This design was run with a modified .lib file in place of the original IHP SG13G2 PDK's. Gate delays, capacitances and power were changed (see the excerpt below), so these are not the results of the original IHP SG13G2. The PDK's .lef, .gds and wire RC files are unchanged.

===== src/rtl/ps2_key_scheduler.sv =====
// PS/2 scancode sequencer that turns make/break/extended streams into per-player button vectors.
// Optional feature macro: KEY_ARROW_EN (extended arrows and keypad enter drive player 2).
module ps2_key_scheduler #(
    parameter int unsigned TIMEOUT_CYCLES = 50_000_000
) (
    input  logic       clk_50m,
    input  logic       rst_n,
    input  logic       byte_valid,
    input  logic [7:0] byte_data,
    input  logic       byte_err,
    output logic [4:0] player1_btns,
    output logic [4:0] player2_btns,
    output logic       prefix_busy
);

    localparam int unsigned CNT_W = (TIMEOUT_CYCLES > 1) ? $clog2(TIMEOUT_CYCLES) : 1;
    localparam logic [CNT_W-1:0] CNT_LAST = CNT_W'(TIMEOUT_CYCLES - 1);

    typedef enum logic [1:0] {ST_IDLE, ST_BRK, ST_EXT, ST_EXT_BRK} state_e;

    state_e           state_q, state_d;
    logic [CNT_W-1:0] cnt_q, cnt_d;
    logic [4:0]       held1_q, held1_d, held2_q, held2_d;
    logic [3:0]       dir1_q, dir1_d, dir2_q, dir2_d;
    logic [4:0]       p1_btns_q, p1_btns_d, p2_btns_q, p2_btns_d;
    logic             busy_q, busy_d;

    logic             evt_valid, evt_make, evt_ext, evt_clr;
    logic [4:0]       key_res;

    // Returns {hit, is_player2, bit index}; index 0..3 = up/down/left/right, 4 = fire.
    function automatic logic [4:0] key_lookup(input logic [7:0] code, input logic ext);
        logic [4:0] r;
        r = '0;
        if (!ext) begin
            case (code)
                8'h1D: r = {2'b10, 3'd0};
                8'h1B: r = {2'b10, 3'd1};
                8'h1C: r = {2'b10, 3'd2};
                8'h23: r = {2'b10, 3'd3};
                8'h29: r = {2'b10, 3'd4};
                8'h43: r = {2'b11, 3'd0};
                8'h42: r = {2'b11, 3'd1};
                8'h3B: r = {2'b11, 3'd2};
                8'h4B: r = {2'b11, 3'd3};
                8'h5A: r = {2'b11, 3'd4};
                default: r = '0;
            endcase
        end
`ifdef KEY_ARROW_EN
        else begin
            case (code)
                8'h75: r = {2'b11, 3'd0};
                8'h72: r = {2'b11, 3'd1};
                8'h6B: r = {2'b11, 3'd2};
                8'h74: r = {2'b11, 3'd3};
                8'h5A: r = {2'b11, 3'd4};
                default: r = '0;
            endcase
        end
`endif
        return r;
    endfunction

    // Applies one make/break to a player's held mask and current direction; returns {held, dir}.
    function automatic logic [8:0] key_update(input logic [4:0] held, input logic [3:0] dir,
                                              input logic is_make, input logic [2:0] idx);
        logic [4:0] h;
        logic [3:0] d;
        logic [4:0] bitm;
        h    = held;
        d    = dir;
        bitm = 5'(5'd1 << idx);
        if (is_make) begin
            if ((held & bitm) == 5'd0) begin
                h = held | bitm;
                if (idx != 3'd4) d = bitm[3:0];
            end
        end else begin
            h = held & ~bitm;
            if ((dir & bitm[3:0]) != 4'd0) begin
                if (h[0])      d = 4'b0001;
                else if (h[1]) d = 4'b0010;
                else if (h[2]) d = 4'b0100;
                else if (h[3]) d = 4'b1000;
                else           d = 4'b0000;
            end
        end
        return {h, d};
    endfunction

    always_ff @(posedge clk_50m or negedge rst_n) begin
        if (!rst_n) begin
            state_q   <= ST_IDLE;
            cnt_q     <= '0;
            held1_q   <= '0;
            held2_q   <= '0;
            dir1_q    <= '0;
            dir2_q    <= '0;
            p1_btns_q <= '0;
            p2_btns_q <= '0;
            busy_q    <= 1'b0;
        end else begin
            state_q   <= state_d;
            cnt_q     <= cnt_d;
            held1_q   <= held1_d;
            held2_q   <= held2_d;
            dir1_q    <= dir1_d;
            dir2_q    <= dir2_d;
            p1_btns_q <= p1_btns_d;
            p2_btns_q <= p2_btns_d;
            busy_q    <= busy_d;
        end
    end

    always_comb begin
        state_d   = state_q;
        cnt_d     = cnt_q;
        held1_d   = held1_q;
        held2_d   = held2_q;
        dir1_d    = dir1_q;
        dir2_d    = dir2_q;
        evt_valid = 1'b0;
        evt_make  = 1'b0;
        evt_ext   = 1'b0;
        evt_clr   = 1'b0;

        // Prefix sequencing; a received byte always takes precedence over the timeout.
        if (byte_valid) begin
            cnt_d = '0;
            if (byte_err) begin
                state_d = ST_IDLE;
            end else begin
                case (state_q)
                    ST_IDLE: begin
                        if (byte_data == 8'hE0)      state_d = ST_EXT;
                        else if (byte_data == 8'hF0) state_d = ST_BRK;
                        else if (byte_data == 8'hAA) evt_clr = 1'b1;
                        else begin
                            evt_valid = 1'b1;
                            evt_make  = 1'b1;
                        end
                    end
                    ST_EXT: begin
                        if (byte_data == 8'hF0) begin
                            state_d = ST_EXT_BRK;
                        end else begin
                            evt_valid = 1'b1;
                            evt_make  = 1'b1;
                            evt_ext   = 1'b1;
                            state_d   = ST_IDLE;
                        end
                    end
                    ST_BRK: begin
                        if (byte_data != 8'hF0) begin
                            evt_valid = 1'b1;
                            state_d   = ST_IDLE;
                        end
                    end
                    default: begin
                        evt_valid = 1'b1;
                        evt_ext   = 1'b1;
                        state_d   = ST_IDLE;
                    end
                endcase
            end
        end else if (state_q != ST_IDLE) begin
            if (cnt_q == CNT_LAST) begin
                state_d = ST_IDLE;
                cnt_d   = '0;
            end else begin
                cnt_d = cnt_q + CNT_W'(1);
            end
        end

        key_res = key_lookup(byte_data, evt_ext);
        if (evt_clr) begin
            held1_d = '0;
            held2_d = '0;
            dir1_d  = '0;
            dir2_d  = '0;
        end else if (evt_valid && key_res[4]) begin
            if (key_res[3]) {held2_d, dir2_d} = key_update(held2_q, dir2_q, evt_make, key_res[2:0]);
            else            {held1_d, dir1_d} = key_update(held1_q, dir1_q, evt_make, key_res[2:0]);
        end

        p1_btns_d = {held1_d[4], dir1_d};
        p2_btns_d = {held2_d[4], dir2_d};
        busy_d    = (state_d != ST_IDLE);
    end

    assign player1_btns = p1_btns_q;
    assign player2_btns = p2_btns_q;
    assign prefix_busy  = busy_q;

endmodule


===== config.mk =====
export PLATFORM = ihp-sg13g2
export DESIGN_NAME = ps2_key_scheduler
export DESIGN_NICKNAME = d
export VERILOG_FILES = /design/src/rtl/ps2_key_scheduler.sv
export SDC_FILE = /design/constraint.sdc
export NUM_CORES = 1
export LEC_CHECK = 0
export BUFFER_PORTS_ARGS = -buffer_cell sg13g2_buf_2
export CORE_UTILIZATION = 56
export DETAILED_ROUTE_END_ITERATION = 6
export LIB_FILES = /design/modified/sg13g2_stdcell_typ_1p20V_25C.lib
export PLACE_DENSITY = 0.79
export SLEW_MARGIN = 10
export SYNTH_ARGS = -nofsm -noshare
export SYNTH_HDL_FRONTEND = slang
export SYNTH_SLANG_ARGS = --single-unit

===== constraint.sdc =====
create_clock -name clk_50m -period 1.66 [get_ports clk_50m]
set_input_delay 0.249 -clock clk_50m [delete_from_list [all_inputs] [get_ports clk_50m]]
set_output_delay 0.249 -clock clk_50m [all_outputs]
set_load 0.02 [all_outputs]

===== ihp-sg13g2_excerpts/config.mk =====
# Some lines of ihp-sg13g2/config.mk
# The design's config.mk overrides what is set with ?=.
export DONT_USE_CELLS += \
sg13g2_lgcp_1 \
sg13g2_sighold \
sg13g2_slgcp_1 \
sg13g2_dfrbp_2
export IO_PLACER_V ?= Metal2
export IO_PLACER_H ?= Metal3
export CORE_MARGIN ?= 17.5
export PLACE_DENSITY ?= 0.65
export MIN_ROUTING_LAYER    ?= Metal2
export MAX_ROUTING_LAYER    ?= Metal5

===== ihp-sg13g2_excerpts/tech.lef =====
# Some lines of ihp-sg13g2/lef/sg13g2_tech.lef
LAYER Metal1
  TYPE ROUTING ;
  DIRECTION HORIZONTAL ;
  PITCH 0.42 ;
  WIDTH 0.16 ;
END Metal1
LAYER Metal2
  TYPE ROUTING ;
  DIRECTION VERTICAL ;
  PITCH 0.48 ;
  WIDTH 0.20 ;
END Metal2
LAYER Metal3
  TYPE ROUTING ;
  DIRECTION HORIZONTAL ;
  PITCH 0.42 ;
  WIDTH 0.20 ;
END Metal3
LAYER Metal4
  TYPE ROUTING ;
  DIRECTION VERTICAL ;
  PITCH 0.48 ;
  WIDTH 0.20 ;
END Metal4
LAYER Metal5
  TYPE ROUTING ;
  DIRECTION HORIZONTAL ;
  PITCH 0.42 ;
  WIDTH 0.20 ;
END Metal5
# Some lines of ihp-sg13g2/lef/sg13g2_stdcell.lef
SITE CoreSite
  CLASS CORE ;
  SIZE 0.48 BY 3.78 ;
END CoreSite

===== ihp-sg13g2_excerpts/setRC.tcl =====
# Some lines of ihp-sg13g2/setRC.tcl
# Resistance in kohm and capacitance in pF, per um of wire. Final timing uses extracted values instead.
set_layer_rc -layer Metal2 -resistance 2.53519E-03 -capacitance 1.69121E-04
set_layer_rc -layer Metal3 -resistance 1.54329E-03 -capacitance 1.82832E-04
set_layer_rc -layer Metal4 -resistance 6.31424E-04 -capacitance 1.66454E-04
set_layer_rc -layer Metal5 -resistance 6.84051E-04 -capacitance 8.57431E-05
set_wire_rc -signal -resistance 2.07259E-03 -capacitance 1.73072E-04
set_wire_rc -clock -resistance 2.48603E-03 -capacitance 1.44812E-04

===== ihp-sg13g2_excerpts/modified/cells.lib =====
/* Modified .lib (not the original IHP SG13G2 values) */
/* An excerpt, not the whole library; the values are the modified ones that the flow read. It holds,
   for a selection of cell families, the type with the most instances after synthesis (run 1). It
   also covers part of the worst setup path after layout (run 1). Some of that path's arcs have
   their delay table, with only the index points near the path's slews and loads. Of an arc's
   conditions, only those that set its delay on the path are kept. Further tables are examples, with
   their first few index points only. Everything else is left out. */
/* /design/modified/sg13g2_stdcell_typ_1p20V_25C.lib (modified) */
library (sg13g2_stdcell_typ_1p20V_25C) {
  delay_model : table_lookup;
  capacitive_load_unit (1,pf);
  leakage_power_unit : "1pW";
  time_unit : "1ns";
  voltage_unit : "1V";
  nom_voltage : 1.2;
  power_lut_template (POWER_7x7ds1) {
    variable_1 : input_transition_time;
    variable_2 : total_output_net_capacitance;
  }
  lu_table_template (TIMING_DELAY_7x7ds1) {
    variable_1 : input_net_transition;
    variable_2 : total_output_net_capacitance;
  }
  power_lut_template (passive_POWER_7x1ds1) {
    variable_1 : input_transition_time;
  }
  cell (sg13g2_a21oi_1) {
    area : 9.072;
    cell_leakage_power : 114.477;
    pin (Y) {
      direction : "output";
      function : "!((A1*A2)+B1)";
      timing () {
        related_pin : "A2";
        timing_sense : negative_unate;
        timing_type : combinational;
        cell_fall (TIMING_DELAY_7x7ds1) {
          index_1 ("0.0966, 0.174, 0.3294, 0.6408");
          index_2 ("0.001, 0.0234, 0.039");
          values ( \
            "0.0623717, 0.151001, 0.206507", \
            "0.0786521, 0.178814, 0.236553", \
            "0.101296, 0.224681, 0.289128", \
            "0.132089, 0.296548, 0.375194" \
          );
        }
      }
    }
    pin (A1) {
      direction : "input";
      capacitance : 0.00343587;
      rise_capacitance : 0.00340395;
      fall_capacitance : 0.00346779;
    }
    pin (A2) {
      direction : "input";
      capacitance : 0.00347642;
      rise_capacitance : 0.00352923;
      fall_capacitance : 0.0034236;
    }
    pin (B1) {
      direction : "input";
      capacitance : 0.00328125;
      rise_capacitance : 0.00336163;
      fall_capacitance : 0.00320088;
    }
  }
  cell (sg13g2_a221oi_1) {
    area : 14.5152;
    pin (Y) {
      direction : "output";
      function : "!((A1*A2)+(B1*B2)+C1)";
      timing () {
        related_pin : "B2";
        timing_sense : negative_unate;
        timing_type : combinational;
        when : "(A1 * !A2 * B1 * !C1)";
        cell_rise (TIMING_DELAY_7x7ds1) {
          index_1 ("0.0186, 0.0966");
          index_2 ("0.001, 0.0234, 0.039");
          values ( \
            "0.092309, 0.263934, 0.381972", \
            "0.11719, 0.290327, 0.408651" \
          );
        }
      }
    }
    pin (A1) {
      direction : "input";
      capacitance : 0.00338187;
      rise_capacitance : 0.00335302;
      fall_capacitance : 0.00341071;
    }
    pin (A2) {
      direction : "input";
      capacitance : 0.00342282;
      rise_capacitance : 0.00347787;
      fall_capacitance : 0.00336778;
    }
    pin (B1) {
      direction : "input";
      capacitance : 0.00333396;
      rise_capacitance : 0.00332448;
      fall_capacitance : 0.00334345;
    }
    pin (B2) {
      direction : "input";
      capacitance : 0.00344347;
      rise_capacitance : 0.00351718;
      fall_capacitance : 0.00336977;
    }
    pin (C1) {
      direction : "input";
      capacitance : 0.00325573;
      rise_capacitance : 0.00334404;
      fall_capacitance : 0.00316741;
    }
  }
  cell (sg13g2_and2_1) {
    area : 9.072;
    cell_leakage_power : 181.645;
    pin (X) {
      direction : "output";
      function : "(A*B)";
      timing () {
        related_pin : "A";
        timing_sense : positive_unate;
        timing_type : combinational;
        cell_rise (TIMING_DELAY_7x7ds1) {
          index_1 ("0.0186, 0.0966, 0.174");
          index_2 ("0.001, 0.0234, 0.039");
          values ( \
            "0.0430934, 0.0878033, 0.11621", \
            "0.0640167, 0.109359, 0.137717", \
            "0.0777472, 0.123627, 0.152131" \
          );
        }
      }
    }
    pin (A) {
      direction : "input";
      capacitance : 0.00261884;
      rise_capacitance : 0.0026207;
      fall_capacitance : 0.00261696;
    }
    pin (B) {
      direction : "input";
      capacitance : 0.0026122;
      rise_capacitance : 0.00266718;
      fall_capacitance : 0.00255722;
    }
  }
  cell (sg13g2_buf_1) {
    area : 7.2576;
    cell_leakage_power : 155.547;
    pin (X) {
      direction : "output";
      function : "A";
    }
    pin (A) {
      direction : "input";
      capacitance : 0.00242183;
      rise_capacitance : 0.00245322;
      fall_capacitance : 0.00239043;
    }
  }
  cell (sg13g2_buf_2) {
    area : 9.072;
    pin (X) {
      direction : "output";
      function : "A";
      timing () {
        related_pin : "A";
        timing_sense : positive_unate;
        timing_type : combinational;
        cell_rise (TIMING_DELAY_7x7ds1) {
          index_1 ("0.0186, 0.0966");
          index_2 ("0.001, 0.0468");
          values ( \
            "0.0549469, 0.123678", \
            "0.0916382, 0.161429" \
          );
        }
      }
    }
    pin (A) {
      direction : "input";
      capacitance : 0.00280261;
      rise_capacitance : 0.00284941;
      fall_capacitance : 0.00275581;
    }
  }
  cell (sg13g2_dfrbpq_1) {
    area : 48.9888;
    cell_leakage_power : 561.568;
    pin (Q) {
      direction : "output";
      function : "IQ";
      timing () {
        related_pin : "CLK";
        timing_sense : non_unate;
        timing_type : rising_edge;
        cell_rise (TIMING_DELAY_7x7ds1) {
          index_1 ("0.0186, 0.0966");
          index_2 ("0.001, 0.0234, 0.039");
          values ( \
            "0.114108, 0.161736, 0.193357", \
            "0.141535, 0.189582, 0.221288" \
          );
        }
      }
    }
    pin (CLK) {
      direction : "input";
      capacitance : 0.00238192;
      rise_capacitance : 0.00255364;
      fall_capacitance : 0.00218159;
      internal_power () {
        rise_power (passive_POWER_7x1ds1) {
          index_1 ("0.0186, 0.0966");
          values ( \
            "0.0151341, 0.0146049" \
          );
        }
      }
    }
    pin (D) {
      direction : "input";
      capacitance : 0.00122087;
      rise_capacitance : 0.0012122;
      fall_capacitance : 0.00122956;
    }
    pin (RESET_B) {
      direction : "input";
      capacitance : 0.00437453;
      rise_capacitance : 0.00438307;
      fall_capacitance : 0.00436741;
    }
    ff (IQ,IQN) {
      clear : "RESET_B'";
      clocked_on : "CLK";
      next_state : "D";
    }
  }
  cell (sg13g2_inv_1) {
    area : 5.4432;
    cell_leakage_power : 93.2447;
    pin (Y) {
      direction : "output";
      function : "!(A)";
      timing () {
        related_pin : "A";
        timing_sense : negative_unate;
        timing_type : combinational;
        cell_rise (TIMING_DELAY_7x7ds1) {
          index_1 ("0.0186, 0.0966");
          index_2 ("0.001, 0.0234, 0.039");
          values ( \
            "0.0201534, 0.083199, 0.125574", \
            "0.0390367, 0.124831, 0.168895" \
          );
        }
      }
    }
    pin (A) {
      direction : "input";
      capacitance : 0.0031542;
      rise_capacitance : 0.00321112;
      fall_capacitance : 0.00309728;
    }
  }
  cell (sg13g2_mux2_2) {
    area : 19.9584;
    cell_leakage_power : 358.779;
    pin (X) {
      direction : "output";
      function : "(!S*A0)+(S*A1)";
      timing () {
        related_pin : "S";
        timing_sense : positive_unate;
        timing_type : combinational;
        when : "(!A0 * A1)";
        cell_rise (TIMING_DELAY_7x7ds1) {
          index_1 ("0.0966, 0.174");
          index_2 ("0.001, 0.0468, 0.078");
          values ( \
            "0.0851094, 0.137536, 0.167078", \
            "0.102345, 0.155749, 0.185394" \
          );
        }
      }
    }
    pin (A0) {
      direction : "input";
      capacitance : 0.00352054;
      rise_capacitance : 0.00357067;
      fall_capacitance : 0.0034704;
    }
    pin (A1) {
      direction : "input";
      capacitance : 0.00365159;
      rise_capacitance : 0.0037019;
      fall_capacitance : 0.00360129;
    }
    pin (S) {
      direction : "input";
      capacitance : 0.00640357;
      rise_capacitance : 0.00646252;
      fall_capacitance : 0.0063446;
    }
  }
  cell (sg13g2_nand2_1) {
    area : 7.2576;
    cell_leakage_power : 79.6207;
    pin (Y) {
      direction : "output";
      function : "!(A*B)";
      timing () {
        related_pin : "A";
        timing_sense : negative_unate;
        timing_type : combinational;
        cell_rise (TIMING_DELAY_7x7ds1) {
          index_1 ("0.0186, 0.0966");
          index_2 ("0.001, 0.0234, 0.039");
          values ( \
            "0.0195375, 0.0746999, 0.111883", \
            "0.0375868, 0.111381, 0.14989" \
          );
        }
      }
    }
    pin (A) {
      direction : "input";
      capacitance : 0.00253962;
      rise_capacitance : 0.00257632;
      fall_capacitance : 0.00250291;
    }
    pin (B) {
      direction : "input";
      capacitance : 0.00262075;
      rise_capacitance : 0.00272451;
      fall_capacitance : 0.00251698;
    }
  }
  cell (sg13g2_nor2_1) {
    area : 7.2576;
    cell_leakage_power : 77.9481;
    pin (Y) {
      direction : "output";
      function : "!(A+B)";
      internal_power () {
        related_pin : "B";
        rise_power (POWER_7x7ds1) {
          index_1 ("0.0186, 0.0966, 0.174");
          index_2 ("0.001, 0.0234");
          values ( \
            "0.00261938, 0.0031093", \
            "0.00252156, 0.00281228", \
            "0.00270225, 0.00278635" \
          );
        }
      }
    }
    pin (A) {
      direction : "input";
      capacitance : 0.00282783;
      rise_capacitance : 0.00280133;
      fall_capacitance : 0.00285434;
    }
    pin (B) {
      direction : "input";
      capacitance : 0.00271473;
      rise_capacitance : 0.00278328;
      fall_capacitance : 0.00264617;
    }
  }
  cell (sg13g2_nor4_2) {
    area : 21.7728;
    pin (Y) {
      direction : "output";
      function : "!(A+B+C+D)";
      timing () {
        related_pin : "D";
        timing_sense : negative_unate;
        timing_type : combinational;
        cell_fall (TIMING_DELAY_7x7ds1) {
          index_1 ("0.0186, 0.0966");
          index_2 ("0.001, 0.0468, 0.078");
          values ( \
            "0.023581, 0.0761434, 0.110627", \
            "0.047281, 0.122949, 0.160202" \
          );
        }
      }
    }
    pin (A) {
      direction : "input";
      capacitance : 0.00535576;
      rise_capacitance : 0.00529389;
      fall_capacitance : 0.00541762;
    }
    pin (B) {
      direction : "input";
      capacitance : 0.00531696;
      rise_capacitance : 0.00530082;
      fall_capacitance : 0.00533309;
    }
    pin (C) {
      direction : "input";
      capacitance : 0.00527502;
      rise_capacitance : 0.00530114;
      fall_capacitance : 0.00524889;
    }
    pin (D) {
      direction : "input";
      capacitance : 0.00514659;
      rise_capacitance : 0.00531837;
      fall_capacitance : 0.00497481;
    }
  }
  cell (sg13g2_o21ai_1) {
    area : 9.072;
    cell_leakage_power : 157.034;
    pin (Y) {
      direction : "output";
      function : "!((A1+A2)*B1)";
      timing () {
        related_pin : "A2";
        timing_sense : negative_unate;
        timing_type : combinational;
        cell_fall (TIMING_DELAY_7x7ds1) {
          index_1 ("0.0186, 0.0966");
          index_2 ("0.001, 0.0234");
          values ( \
            "0.0342105, 0.116296", \
            "0.0544321, 0.146805" \
          );
        }
      }
      internal_power () {
        related_pin : "B1";
        rise_power (POWER_7x7ds1) {
          index_1 ("0.0186, 0.0966");
          index_2 ("0.001, 0.0234, 0.039");
          values ( \
            "0.00334871, 0.0043642, 0.00434913", \
            "0.00304545, 0.0038975, 0.00397456" \
          );
        }
      }
    }
    pin (A1) {
      direction : "input";
      capacitance : 0.003911;
      rise_capacitance : 0.00401845;
      fall_capacitance : 0.00380355;
    }
    pin (A2) {
      direction : "input";
      capacitance : 0.0038751;
      rise_capacitance : 0.00409195;
      fall_capacitance : 0.00365825;
    }
    pin (B1) {
      direction : "input";
      capacitance : 0.00372317;
      rise_capacitance : 0.00382756;
      fall_capacitance : 0.00361878;
    }
  }
  cell (sg13g2_or2_1) {
    area : 9.072;
    cell_leakage_power : 118.342;
    pin (X) {
      direction : "output";
      function : "(A+B)";
      timing () {
        related_pin : "A";
        timing_sense : positive_unate;
        timing_type : combinational;
        cell_rise (TIMING_DELAY_7x7ds1) {
          index_1 ("0.0186, 0.0966");
          index_2 ("0.001, 0.0234, 0.039");
          values ( \
            "0.052421, 0.113777, 0.15417", \
            "0.0869833, 0.148826, 0.189268" \
          );
        }
      }
    }
    pin (A) {
      direction : "input";
      capacitance : 0.00222187;
      rise_capacitance : 0.00221337;
      fall_capacitance : 0.00223037;
    }
    pin (B) {
      direction : "input";
      capacitance : 0.00206741;
      rise_capacitance : 0.00211406;
      fall_capacitance : 0.00202074;
    }
  }
  cell (sg13g2_xor2_1) {
    area : 14.5152;
    cell_leakage_power : 293.859;
    pin (X) {
      direction : "output";
      function : "(A^B)";
      timing () {
        related_pin : "A";
        timing_sense : positive_unate;
        timing_type : combinational;
        when : "!B";
        cell_rise (TIMING_DELAY_7x7ds1) {
          index_1 ("0.0186, 0.0966");
          index_2 ("0.001, 0.0234, 0.039");
          values ( \
            "0.0646519, 0.185076, 0.266482", \
            "0.0978318, 0.217646, 0.299254" \
          );
        }
      }
    }
    pin (A) {
      direction : "input";
      capacitance : 0.00695178;
      rise_capacitance : 0.00703452;
      fall_capacitance : 0.00686902;
    }
    pin (B) {
      direction : "input";
      capacitance : 0.00621409;
      rise_capacitance : 0.00631229;
      fall_capacitance : 0.00611588;
    }
  }
}

Results with the modified .lib:
== Use of the excerpt's cells after synthesis (run 1) ==
Cells by type
  nor2_1: number 50, area 362.9 um^2
  dfrbpq_1: number 47, area 2302.5 um^2
  o21ai_1: number 33, area 299.4 um^2
  nand2_1: number 25, area 181.4 um^2
  inv_1: number 22, area 119.8 um^2
  a21oi_1: number 20, area 181.4 um^2
  xor2_1: number 15, area 217.7 um^2
  and2_1: number 12, area 108.9 um^2
  buf_1: number 12, area 87.1 um^2
  a221oi_1: number 10, area 145.2 um^2
  or2_1: number 8, area 72.6 um^2
  nor4_2: number 7, area 152.4 um^2
  buf_2: number 5, area 45.4 um^2
  mux2_2: number 4, area 79.8 um^2
  types not in the excerpt (24): number 146, area 1792.2 um^2
  all cells: number 416, area 6148.5 um^2

== Slew, load and delay along the final worst setup path (run 1) ==
Loads are pin plus wire capacitance. Wire resistance can move a delay away from a plain table lookup.
Launch
  kind: input to register
  arrival at the input port: 0.2490 ns
Arc by arc
  buf_2: pins A to X, edge in and out rise to rise, input wire delay 0.0000 ns, slew at the input 0.0001 ns, output load 0.0333 pF, cell delay 0.0943 ns
  xor2_1: pins A to X, edge in and out rise to rise, input wire delay 0.0005 ns, slew at the input 0.0750 ns, output load 0.0062 pF, cell delay 0.1165 ns
  nor4_2: pins D to Y, edge in and out rise to fall, input wire delay 0.0001 ns, slew at the input 0.0717 ns, output load 0.0091 pF, cell delay 0.0518 ns
  a221oi_1: pins B2 to Y, edge in and out fall to rise, input wire delay 0.0001 ns, slew at the input 0.0414 ns, output load 0.0217 pF, cell delay 0.2584 ns
  buf_1: pins A to X, edge in and out rise to rise, input wire delay 0.0004 ns, slew at the input 0.2797 ns, output load 0.0308 pF, cell delay 0.2085 ns
  mux2_2: pins S to X, edge in and out rise to rise, input wire delay 0.0004 ns, slew at the input 0.1297 ns, output load 0.0054 pF, cell delay 0.0975 ns
  o21ai_1: pins A2 to Y, edge in and out rise to fall, input wire delay 0.0000 ns, slew at the input 0.0229 ns, output load 0.0114 pF, cell delay 0.0736 ns
  nor4_2: pins B to Y, edge in and out fall to rise, input wire delay 0.0001 ns, slew at the input 0.0721 ns, output load 0.0290 pF, cell delay 0.2922 ns
  a21oi_1: pins A2 to Y, edge in and out rise to fall, input wire delay 0.0002 ns, slew at the input 0.2918 ns, output load 0.0069 pF, cell delay 0.1270 ns
  o21ai_1: pins A2 to Y, edge in and out fall to rise, input wire delay 0.0001 ns, slew at the input 0.0775 ns, output load 0.0020 pF, cell delay 0.0765 ns
End of the path
  data arrival time: 1.6472 ns
  required time: 1.7935 ns
  slack: 0.1463 ns

Results with the modified .lib:
==> results.md, run 1 <==
* Hold EP: cnt_q[2]
* Synth Register Bits at 47
* Drt drc at 0
* Metal2 usage at 21.6%
* Max-fanout violation count at 0
* Initial antenna violation count at 0
* Status: finished, final reports clean
* CP delay by family, top: compound AO/OA/AOI/OAI gates
* Register area share after synthesis at 37.4%
* Synth cell count leaders: nor2_1 (50), dfrbpq_1 (47), o21ai_1 (33)
* Layout area overhead at 3.42%
* Placed inst area at 6220 µm²
* Worst vdd ir at 4.19 mV
* Syn Nets at 428
* Root Driver: buf_4
* Worst hold margin at 0.179 ns
* Busiest grt layer: Metal2
* Worst endpoint required time at 1.79 ns
* Placer Congestion at 0.482
* Via count at 3123
* Placed insts at 449
* Final Instance Area at 6360 µm²
* Worst reg2reg setup slack at 0.29 ns
* Final core occ at 59.8%
* Synth top area share at 37.4%
* WP buf/inv at 2
* Cells on worst reg2reg path at 9
* Global-route usage over all layers at 7.94%
* Post-CTS Repair Setup Buffers at 0
* Fin. Hold Viols at 0
* Synth top area cells: dfrbpq_1 (37%), nor2_1 (5.9%), o21ai_1 (4.9%)
* Crit path capture type: flip-flop
* Syn Area/Cell at 14.8 µm²
* Cell Rows at 27
* Minimum setup slack after placement at -0.0810 ns
* IO buf count at 22
* Final period utilization at 91.2%
* Worst-Skew Late Latency at 0.23 ns
* Ys Warns at 1
* H-Tree Depth at 3
* DP HPWL at 8.64 mm
* CP max FO at 8
* Router iterations before antenna repair at 4
* TritonCTS clock tree: done
* # diodes at 0
* TAP cells at 0
* CTS buffer count at 9
* Slew Viols, Final at 0
* MaxCap Viol Count at 0
* Initial core utilization at 57.8%
* Cts repair resizes at 0
* Clock transition at path regs at 0.04 ns
* Metal3 Use GR at 11.2%
* Final WS setup at 0.146 ns
* Largest net degree at the start of global routing at 9
* Yosys top cell by area: dfrbpq_1
* DRT antenna net count at 0
* CP Class: in2reg
* Metal4 Usage GRT at 0.405%
* Worst-case clock buffer depth at 2
* Main synth FF type: dfrbpq_1
* Crit start category: primary input
* I/O Pins at 23
* Post-layout net count at 472
* Layout cell share with drive strength beyond 1 at 11.3%
* 1st-iter DRT viols at 291
* Die height at 140 µm
* Chip width at 140 µm
* Number of global-route vias before repair at 3042
* Min Clock Period, post-route at 1.51 ns
* CTS Hold Bufs at 0
* Worst min-delay path class: in2reg
* First-pass GRT wire length at 18.3 mm
* Worst Max-Slew Pin Slew at 0.292 ns
* R2R Path End: player2_btns[3]
* Leak at 297 nW
* Die area at 19500 µm²
* Fmax at 661 MHz
* CTS Sinks at 47
* Remaining Overflow, GRT at 0
* Worst path slowest cell: nor4_2
* Routed wire length at 10.9 mm
* Vias per inst at 6.80
* Core box area at 10600 µm²
* Min-Delay Startpoint: byte_valid
* Critical path data arrival time at 1.65 ns
* Non-Filler Instances at 459
* Worst path max stage delay at 0.29 ns
* Post-Synthesis Cells at 416
* Max transition margin at 88.4%
* Reg-to-Reg Start: state_q[1]
* Pwr dens at 473 nW/µm²
* Hold depth at 2
* Cell Chain, Critical Path: buf_2 > xor2_1 > nor4_2 > a221oi_1 > buf_1 > mux2_2 > o21ai_1 > nor4_2 > a21oi_1 > o21ai_1
* Cell with the most instances after synthesis: nor2_1
* Average wire per standard cell at 23.7 µm
* Final Power at 3.01 mW
* TNS Setup at 0 ns
* Unrepaired setup endpoints after global routing: no
* Fin Clk Skew at 0.00638 ns
* Finish-stage setup viols at 0
* Distinct cells, synth at 38
* Post-Syn Area at 6150 µm²
cell usage in the layout, fill, tap and decap left out, drive strengths merged, types with 10 or more instances in the layout:
master / Yosys / final
nor2b: 12 / 12
or2: 10 / 10
inv: 22 / 22
nand2b: 14 / 14
a21oi: 20 / 20
dfrbpq: 47 / 47
nor4: 15 / 15
xnor2: 10 / 10
nor2: 50 / 50
o21ai: 33 / 33
a221oi: 10 / 10
and2: 13 / 13
a21o: 13 / 13
xor2: 15 / 15
a22oi: 12 / 12
nand4: 14 / 14
buf: 32 / 75
nand3: 16 / 16
nand2: 25 / 25
how the worst max path moves through the flow:
stage	from	depth (start not counted)	end	slack, ns
finish	byte_data[3]	10	held2_q[3]	0.15
global route	byte_data[3]	10	player2_btns[2]	0.01
CTS	byte_data[3]	10	held2_q[3]	0.18
detailed placement	byte_data[3]	10	held2_q[3]	-0.08
global placement	byte_data[3]	10	held2_q[3]	-0.02
floorplan	byte_data[3]	10	held1_q[0]	0.08
flip-flops by register name, indices dropped and copies added, names as in the netlist:
| name | cells |
|---|---|
| held2_q | 5 |
| player2_btns | 4 |
| held1_q | 5 |
| cnt_q | 26 |
| prefix_busy | 1 |
| state_q | 2 |
| player1_btns | 4 |
final cells by class:
cell class              count  area [µm²]
clock buffers              10         138
multi-input cells         315        3270
fillers                   581        4270
flip-flops and latches     47        2300
repair buffers             65         530
inverters                  22         120
power by group:
group / internal [mW] / total, mW / switching (mW)
clock: 0.224 / 0.452 / 0.228
combinational: 0.150 / 0.311 / 0.160
sequential: 2.20 / 2.24 / 0.0430
total: 2.58 / 3.01 / 0.431
cell families (layout without fill, tap and decap cells):
| family | after synthesis | count (layout) | share of synthesized area, % |
|---|---|---|---|
| AOI/OAI and AO/OA | 88 | 88 | 15.0 |
| xor gates and xnor gates | 25 | 25 | 5.90 |
| and+or+nand+nor | 197 | 197 | 30.7 |
| buffers and inverters | 54 | 97 | 9.38 |
| DFF | 47 | 47 | 37.4 |
| muxes | 5 | 5 | 1.59 |
per-layer routing:
metal / vias to the layer above / routed length [µm] / share of wire [%]
Metal2: 1416 / 5740 / 53
Metal4: 0 / 738 / 6.8
Metal3: 133 / 4410 / 41
Metal1: 1574 / - / -
Metal5: - / 0 / 0
worst register-to-register path, stage delays in order (launching register included):
cell,delay (ns)
dfrbpq_1,0.19
inv_1,0.07
nor2_1,0.10
and2_1,0.11
buf_1,0.12
buf_1,0.15
nor2_1,0.13
a221oi_1,0.22
nand4_1,0.14
nand3_1,0.05
No activity file was read; power rests on OpenSTA's default activity.
==> run 2, diff against run 1 <==
Settings changed: RECOVER_POWER from default to 100.
Results with the modified .lib:
==> run 2 against run 1 <==
Power shrank 0.25%; non-clock buffer count unchanged; register-to-register slack barely moved; largest cell class unchanged; highest routed layer is now Metal5; setup slack got worse by 0.015 ns.
==> results.md, run 2 (synthesis results as in run 1) <==
* Max transition margin at 87.8% (-0.57 points)
* Number of global-route vias before repair at 3042 (unchanged)
* Status: finished, final reports clean
* Remaining Overflow, GRT at 0 (unchanged)
* Worst endpoint required time at 1.79 ns (about the same)
* Largest regs: cnt_q x26, held1_q x5, held2_q x5
* Worst-case clock buffer depth at 2 (unchanged)
* Cell Rows at 27 (unchanged)
* Final Power at 3.00 mW (-0.25%)
* Final WS setup at 0.131 ns (-0.0152 ns)
* Core box area at 10600 µm² (unchanged)
* 1st-iter DRT viols at 302 (+3.8%)
* Fin Clk Skew at 0.00650 ns (+0.000117 ns)
* CP Class: in2reg
* R2R Path End: player2_btns[3]
* Vias per inst at 6.87 (+0.93%)
* I/O Pins at 23 (unchanged)
* Slew Viols, Final at 0 (unchanged)
* Finish-stage setup viols at 0 (unchanged)
* WP buf/inv at 2 (unchanged)
* Hold EP: cnt_q[2]
* Worst hold margin at 0.180 ns (+0.000354 ns)
* Average wire per standard cell at 23.6 µm (-0.32%)
* Metal3 Use GR at 11.2% (unchanged)
* Placer Congestion at 0.482 (unchanged)
* Post-layout net count at 472 (unchanged)
* Layout area overhead at 3.01%
* Biggest register: cnt_q
* CTS Sinks at 47 (unchanged)
* Worst path max stage delay at 0.30 ns (about the same)
* Crit path capture type: flip-flop
* CTS Hold Bufs at 0 (unchanged)
* TAP cells at 0 (unchanged)
* CP delay by family, top: compound AO/OA/AOI/OAI gates
* Leak at 297 nW (about the same)
* Crit start category: primary input
* Fin. Hold Viols at 0 (unchanged)
* First-pass GRT wire length at 18.3 mm (unchanged)
* Global-route usage over all layers at 7.94% (unchanged)
* Min Clock Period, post-route at 1.53 ns (+0.0152 ns)
* Worst path slowest cell: nor4_2
* Fmax at 654 MHz (-0.99%)
* Minimum setup slack after placement at -0.0810 ns (unchanged)
* Unrepaired setup endpoints after global routing: no
* Largest net degree at the start of global routing at 9 (unchanged)
* Layout cell share with drive strength beyond 1 at 8.50% (-2.8 points)
* MaxCap Viol Count at 0 (unchanged)
* Final core occ at 59.6% (-0.24 points)
* Max-fanout violation count at 0 (unchanged)
* Post-CTS Repair Setup Buffers at 0 (unchanged)
* Worst reg2reg setup slack at 0.29 ns (about the same)
* Placed inst area at 6220 µm² (unchanged)
* Cells on worst reg2reg path at 9 (unchanged)
* IO buf count at 22 (unchanged)
* Cell Chain, Critical Path: buf_2 > xor2_1 > nor4_2 > a221oi_1 > buf_1 > mux2_2 > o21ai_1 > nor4_2 > a21oi_1 > o21ai_1
* Worst min-delay path class: in2reg
* Metal4 Usage GRT at 0.405% (unchanged)
* TritonCTS clock tree: done
* Drt drc at 0 (unchanged)
* Worst vdd ir at 4.19 mV (about the same)
* Routed wire length at 10.9 mm (-0.32%)
* Crit. Startpoint: byte_data[3]
* DRT antenna net count at 0 (unchanged)
* Worst-Skew Late Latency at 0.23 ns (about the same)
* Root Driver: buf_4
* H-Tree Depth at 3 (unchanged)
* Busiest grt layer: Metal2
* Chip width at 140 µm (unchanged)
* Metal2 usage at 21.6% (unchanged)
* CTS buffer count at 9 (unchanged)
* Worst Max-Slew Pin Slew at 0.306 ns (+0.0143 ns)
* Reg-to-Reg Start: state_q[1]
* Most frequent cells in the layout: buf_1 (54), nor2_1 (50), dfrbpq_1 (47), o21ai_1 (33), nand2_1 (25)
* Pwr dens at 473 nW/µm² (+0.15%)
* Die area at 19500 µm² (unchanged)
* Cts repair resizes at 0 (unchanged)
* DP HPWL at 8.64 mm (unchanged)
* Most common cell after layout, fill and taps aside: buf_1
* Final period utilization at 92.1% (+0.91 points)
* Router iterations before antenna repair at 5 (+1)
* Initial antenna violation count at 0 (unchanged)
* Clock transition at path regs at 0.04 ns (about the same)
* Die height at 140 µm (unchanged)
* Final Instance Area at 6330 µm² (-0.40%)
* CP max FO at 8 (unchanged)
* Via count at 3152 (+0.93%)
* Max reg flops at 26 (unchanged)
* Initial core utilization at 57.8% (unchanged)
* # diodes at 0 (unchanged)
* Min-Delay Startpoint: byte_valid
* Hold depth at 2 (unchanged)
* Critical path data arrival time at 1.66 ns (about the same)
## run 2: cell type report
cell class / instances / area, µm²
fillers: 583 / 4300
multi-input cells: 315 / 3270
flip-flops and latches: 47 / 2300
repair buffers: 65 / 508
clock buffers: 10 / 138
inverters: 22 / 120
## run 2: worst max path at each step
stage                                 end  slack (ns)  cells past startpoint
after CTS                      held2_q[3]        0.18                     10
after floorplan                held1_q[0]        0.08                     10
after detailed placement       held2_q[3]       -0.08                     10
after global placement         held2_q[3]       -0.02                     10
after global routing      player2_btns[2]        0.01                     10
final                          held2_q[3]        0.13                     10
## run 2: through the flow
stage / TNS (ns) / std cells
2_1_floorplan: 0 / 416
3_3_place_gp: -0.0382 / 449
3_5_place_dp: -0.450 / 449
4_1_cts: 0 / 459
5_1_grt: 0 / 459
6_report: 0 / 459
## run 2: report_power, final
| part | internal, mW | switching [mW] |
|---|---|---|
| Sequential | 2.20 | 0.0432 |
| Combinational | 0.142 | 0.160 |
| Clock | 0.224 | 0.229 |
| Total | 2.57 | 0.432 |
## run 2: layer usage
layer | up-vias | wire, µm
Metal5 | - | 16
Metal4 | 3 | 732
Metal3 | 138 | 4400
Metal2 | 1435 | 5710
Metal1 | 1576 | -
==> run 3, diff against run 2 <==
Settings changed: GPL_TIMING_DRIVEN from default to 0.
Results with the modified .lib:
==> run 3 against run 2 <==
Register-to-register slack worse by 0.13 ns; setup slack worse by 0.086 ns; critical path type unchanged; combinational power rose by 16%; non-clock buffer count grew 37.
==> results.md, run 3 (synthesis results as in run 1) <==
* Drt drc at 0 (unchanged)
* Average wire per standard cell at 24.4 µm (+3.0%)
* Register Area at 2300 µm² (unchanged)
* Worst-case clock buffer depth at 2 (unchanged)
* CTS Sinks at 47 (unchanged)
* Minimum setup slack after placement at -0.596 ns (-0.515 ns)
* Worst path slowest cell: nor4_2
* Root Driver: buf_4
* Placer Congestion at 0.465 (-3.5%)
* Leak at 274 nW (-7.7%)
* Most common cell after layout, fill and taps aside: buf_1
* Cell Chain, Critical Path: buf_8 > buf_2 > nand2b_2 > nor4_2 > a221oi_1 > buf_4 > buf_4 > nor4_2 > buf_1 > a22oi_1 > and2_2 > o21ai_1 > buf_2 > a21o_1
* Die area at 19500 µm² (unchanged)
* Fin Clk Skew at 0.00996 ns (+0.00346 ns)
* Chip width at 140 µm (unchanged)
* Post-layout net count at 509 (+7.8%)
* Vias per inst at 6.78 (-1.3%)
* Fin. Hold Viols at 0 (unchanged)
* Routed wire length at 12.1 mm (+11%)
* Worst-Skew Late Latency at 0.23 ns (about the same)
* Biggest register: cnt_q
* Worst Max-Slew Pin Slew at 0.282 ns (-0.0246 ns)
* Worst endpoint required time at 1.80 ns (about the same)
* Status: finished, final reports clean
* Worst reg2reg setup slack at 0.16 ns (-0.13 ns)
* Finish-stage setup viols at 0 (unchanged)
* Initial antenna violation count at 0 (unchanged)
* Layout area overhead at 13.5%
* First-pass GRT wire length at 19.3 mm (+5.7%)
* Global-route usage over all layers at 8.43% (+0.49 points)
* Max transition margin at 88.8% (+0.98 points)
* H-Tree Depth at 3 (unchanged)
* Critical path data arrival time at 1.76 ns (+0.10 ns)
* Number of global-route vias before repair at 3213 (+5.6%)
* DP HPWL at 8.71 mm (+0.78%)
* TritonCTS clock tree: done
* Crit start category: primary input
* Pwr dens at 437 nW/µm² (-7.7%)
* Layout cell share with drive strength beyond 1 at 16.1% (+7.6 points)
* Worst min-delay path class: in2reg
* CP delay by family, top: buffers and inverters
* 1st-iter DRT viols at 339 (+12%)
* Area occupied by multi-input gates at 3350 µm² (+2.6%)
* Total of fill cells in the finished design at 560 (-3.9%)
* Min Clock Period, post-route at 1.61 ns (+0.0856 ns)
* Largest net degree at the start of global routing at 9 (unchanged)
* Largest regs: cnt_q x26, held1_q x5, held2_q x5
* Via count at 3361 (+6.6%)
* CTS Hold Bufs at 0 (unchanged)
* DRT antenna net count at 0 (unchanged)
* Fmax at 619 MHz (-5.3%)
* Most frequent cells in the layout: buf_1 (64), nor2_1 (47), dfrbpq_1 (47), o21ai_1 (33), nand2_1 (23)
* Worst path max stage delay at 0.16 ns (-0.14 ns)
* WP buf/inv at 6 (+4)
* Final period utilization at 97.3% (+5.2 points)
* Slew Viols, Final at 0 (unchanged)
* Die height at 140 µm (unchanged)
* CTS buffer count at 9 (unchanged)
* CP max FO at 8 (unchanged)
* Final core occ at 65.7% (+6.1 points)
* Core box area at 10600 µm² (unchanged)
* Final WS setup at 0.0455 ns (-0.0856 ns)
* Worst vdd ir at 3.32 mV (-21%)
* Remaining Overflow, GRT at 0 (unchanged)
* # diodes at 0 (unchanged)
* I/O Pins at 23 (unchanged)
* CP Class: in2reg
* Max reg flops at 26 (unchanged)
* Crit path capture type: flip-flop
* TAP cells at 0 (unchanged)
* IO buf count at 16 (-27%)
* Clock transition at path regs at 0.05 ns (about the same)
* Router iterations before antenna repair at 5 (unchanged)
* Max-fanout violation count at 0 (unchanged)
* Cell Rows at 27 (unchanged)
* Initial core utilization at 57.8% (unchanged)
* MaxCap Viol Count at 0 (unchanged)
[run 3: changes by cell type in the layout (fill, tap and decap cells not counted), sizes merged]
cell,previous run,this run
buf,75,112
[run 3: what timing repair did]
item,4_1_cts,5_1_grt
endpoints found under the hold margin,0,0
resized for setup,13,20
pin swaps,9,20
setup endpoints to repair,17,20
setup buffers,19,15
[run 3: worst paths after layout]
path | startpoint | to | cells past startpoint
worst max-delay path | byte_data[7] | held1_q[3] | 14
worst min-delay path | byte_valid | cnt_q[0] | 3
worst max register to register | state_q[1] | held1_q[3] | 13
worst min register to register | held2_q[1] | held2_q[1] | 2
max in group asynchronous | rst_n | cnt_q[14] | 4
min in group asynchronous | rst_n | cnt_q[22] | 2
[run 3: layout make-up]
class	count	area share [%]
Sequential cell	47	33.0
Buffer	32	6.55
Multi-Input combinational cell	315	48.0
Timing Repair Buffer	70	8.81
Inverter	22	1.72
Clock buffer	10	1.98
[run 3: per-layer routing]
metal | share of wire [%] | vias up | wire length (µm) | GRT usage (%)
Metal1 | - | 1642 | - | -
Metal2 | 52 | 1506 | 6240 | 22.3
Metal3 | 39 | 208 | 4720 | 12.0
Metal4 | 9.1 | 5 | 1100 | 0.811
Metal5 | 0.19 | - | 23 | 0
[run 3: per-stage QoR]
stage	hold slack (ns)	std cells	setup TNS [ns]	power, mW	area [µm²]
2_1_floorplan	0.203	416	0	2.50	6150
3_3_place_gp	0.218	432	-2.21	2.58	6290
3_5_place_dp	0.225	454	-8.26	2.60	6450
4_1_cts	0.228	483	0	3.05	6780
5_1_grt	0.219	496	-0.153	3.14	6980
6_report	0.235	496	0	3.05	6980
[run 3: where the power goes]
part | internal, mW | switching, mW
Clock | 0.225 | 0.237
Combinational | 0.175 | 0.177
Sequential | 2.20 | 0.0393
Total | 2.60 | 0.452
[run 3: worst min-delay path, delay by kind of cell]
kind	cells	cell delay (ns)
buffers and inverters	2	0.13
AND/OR/NAND/NOR	1	0.05
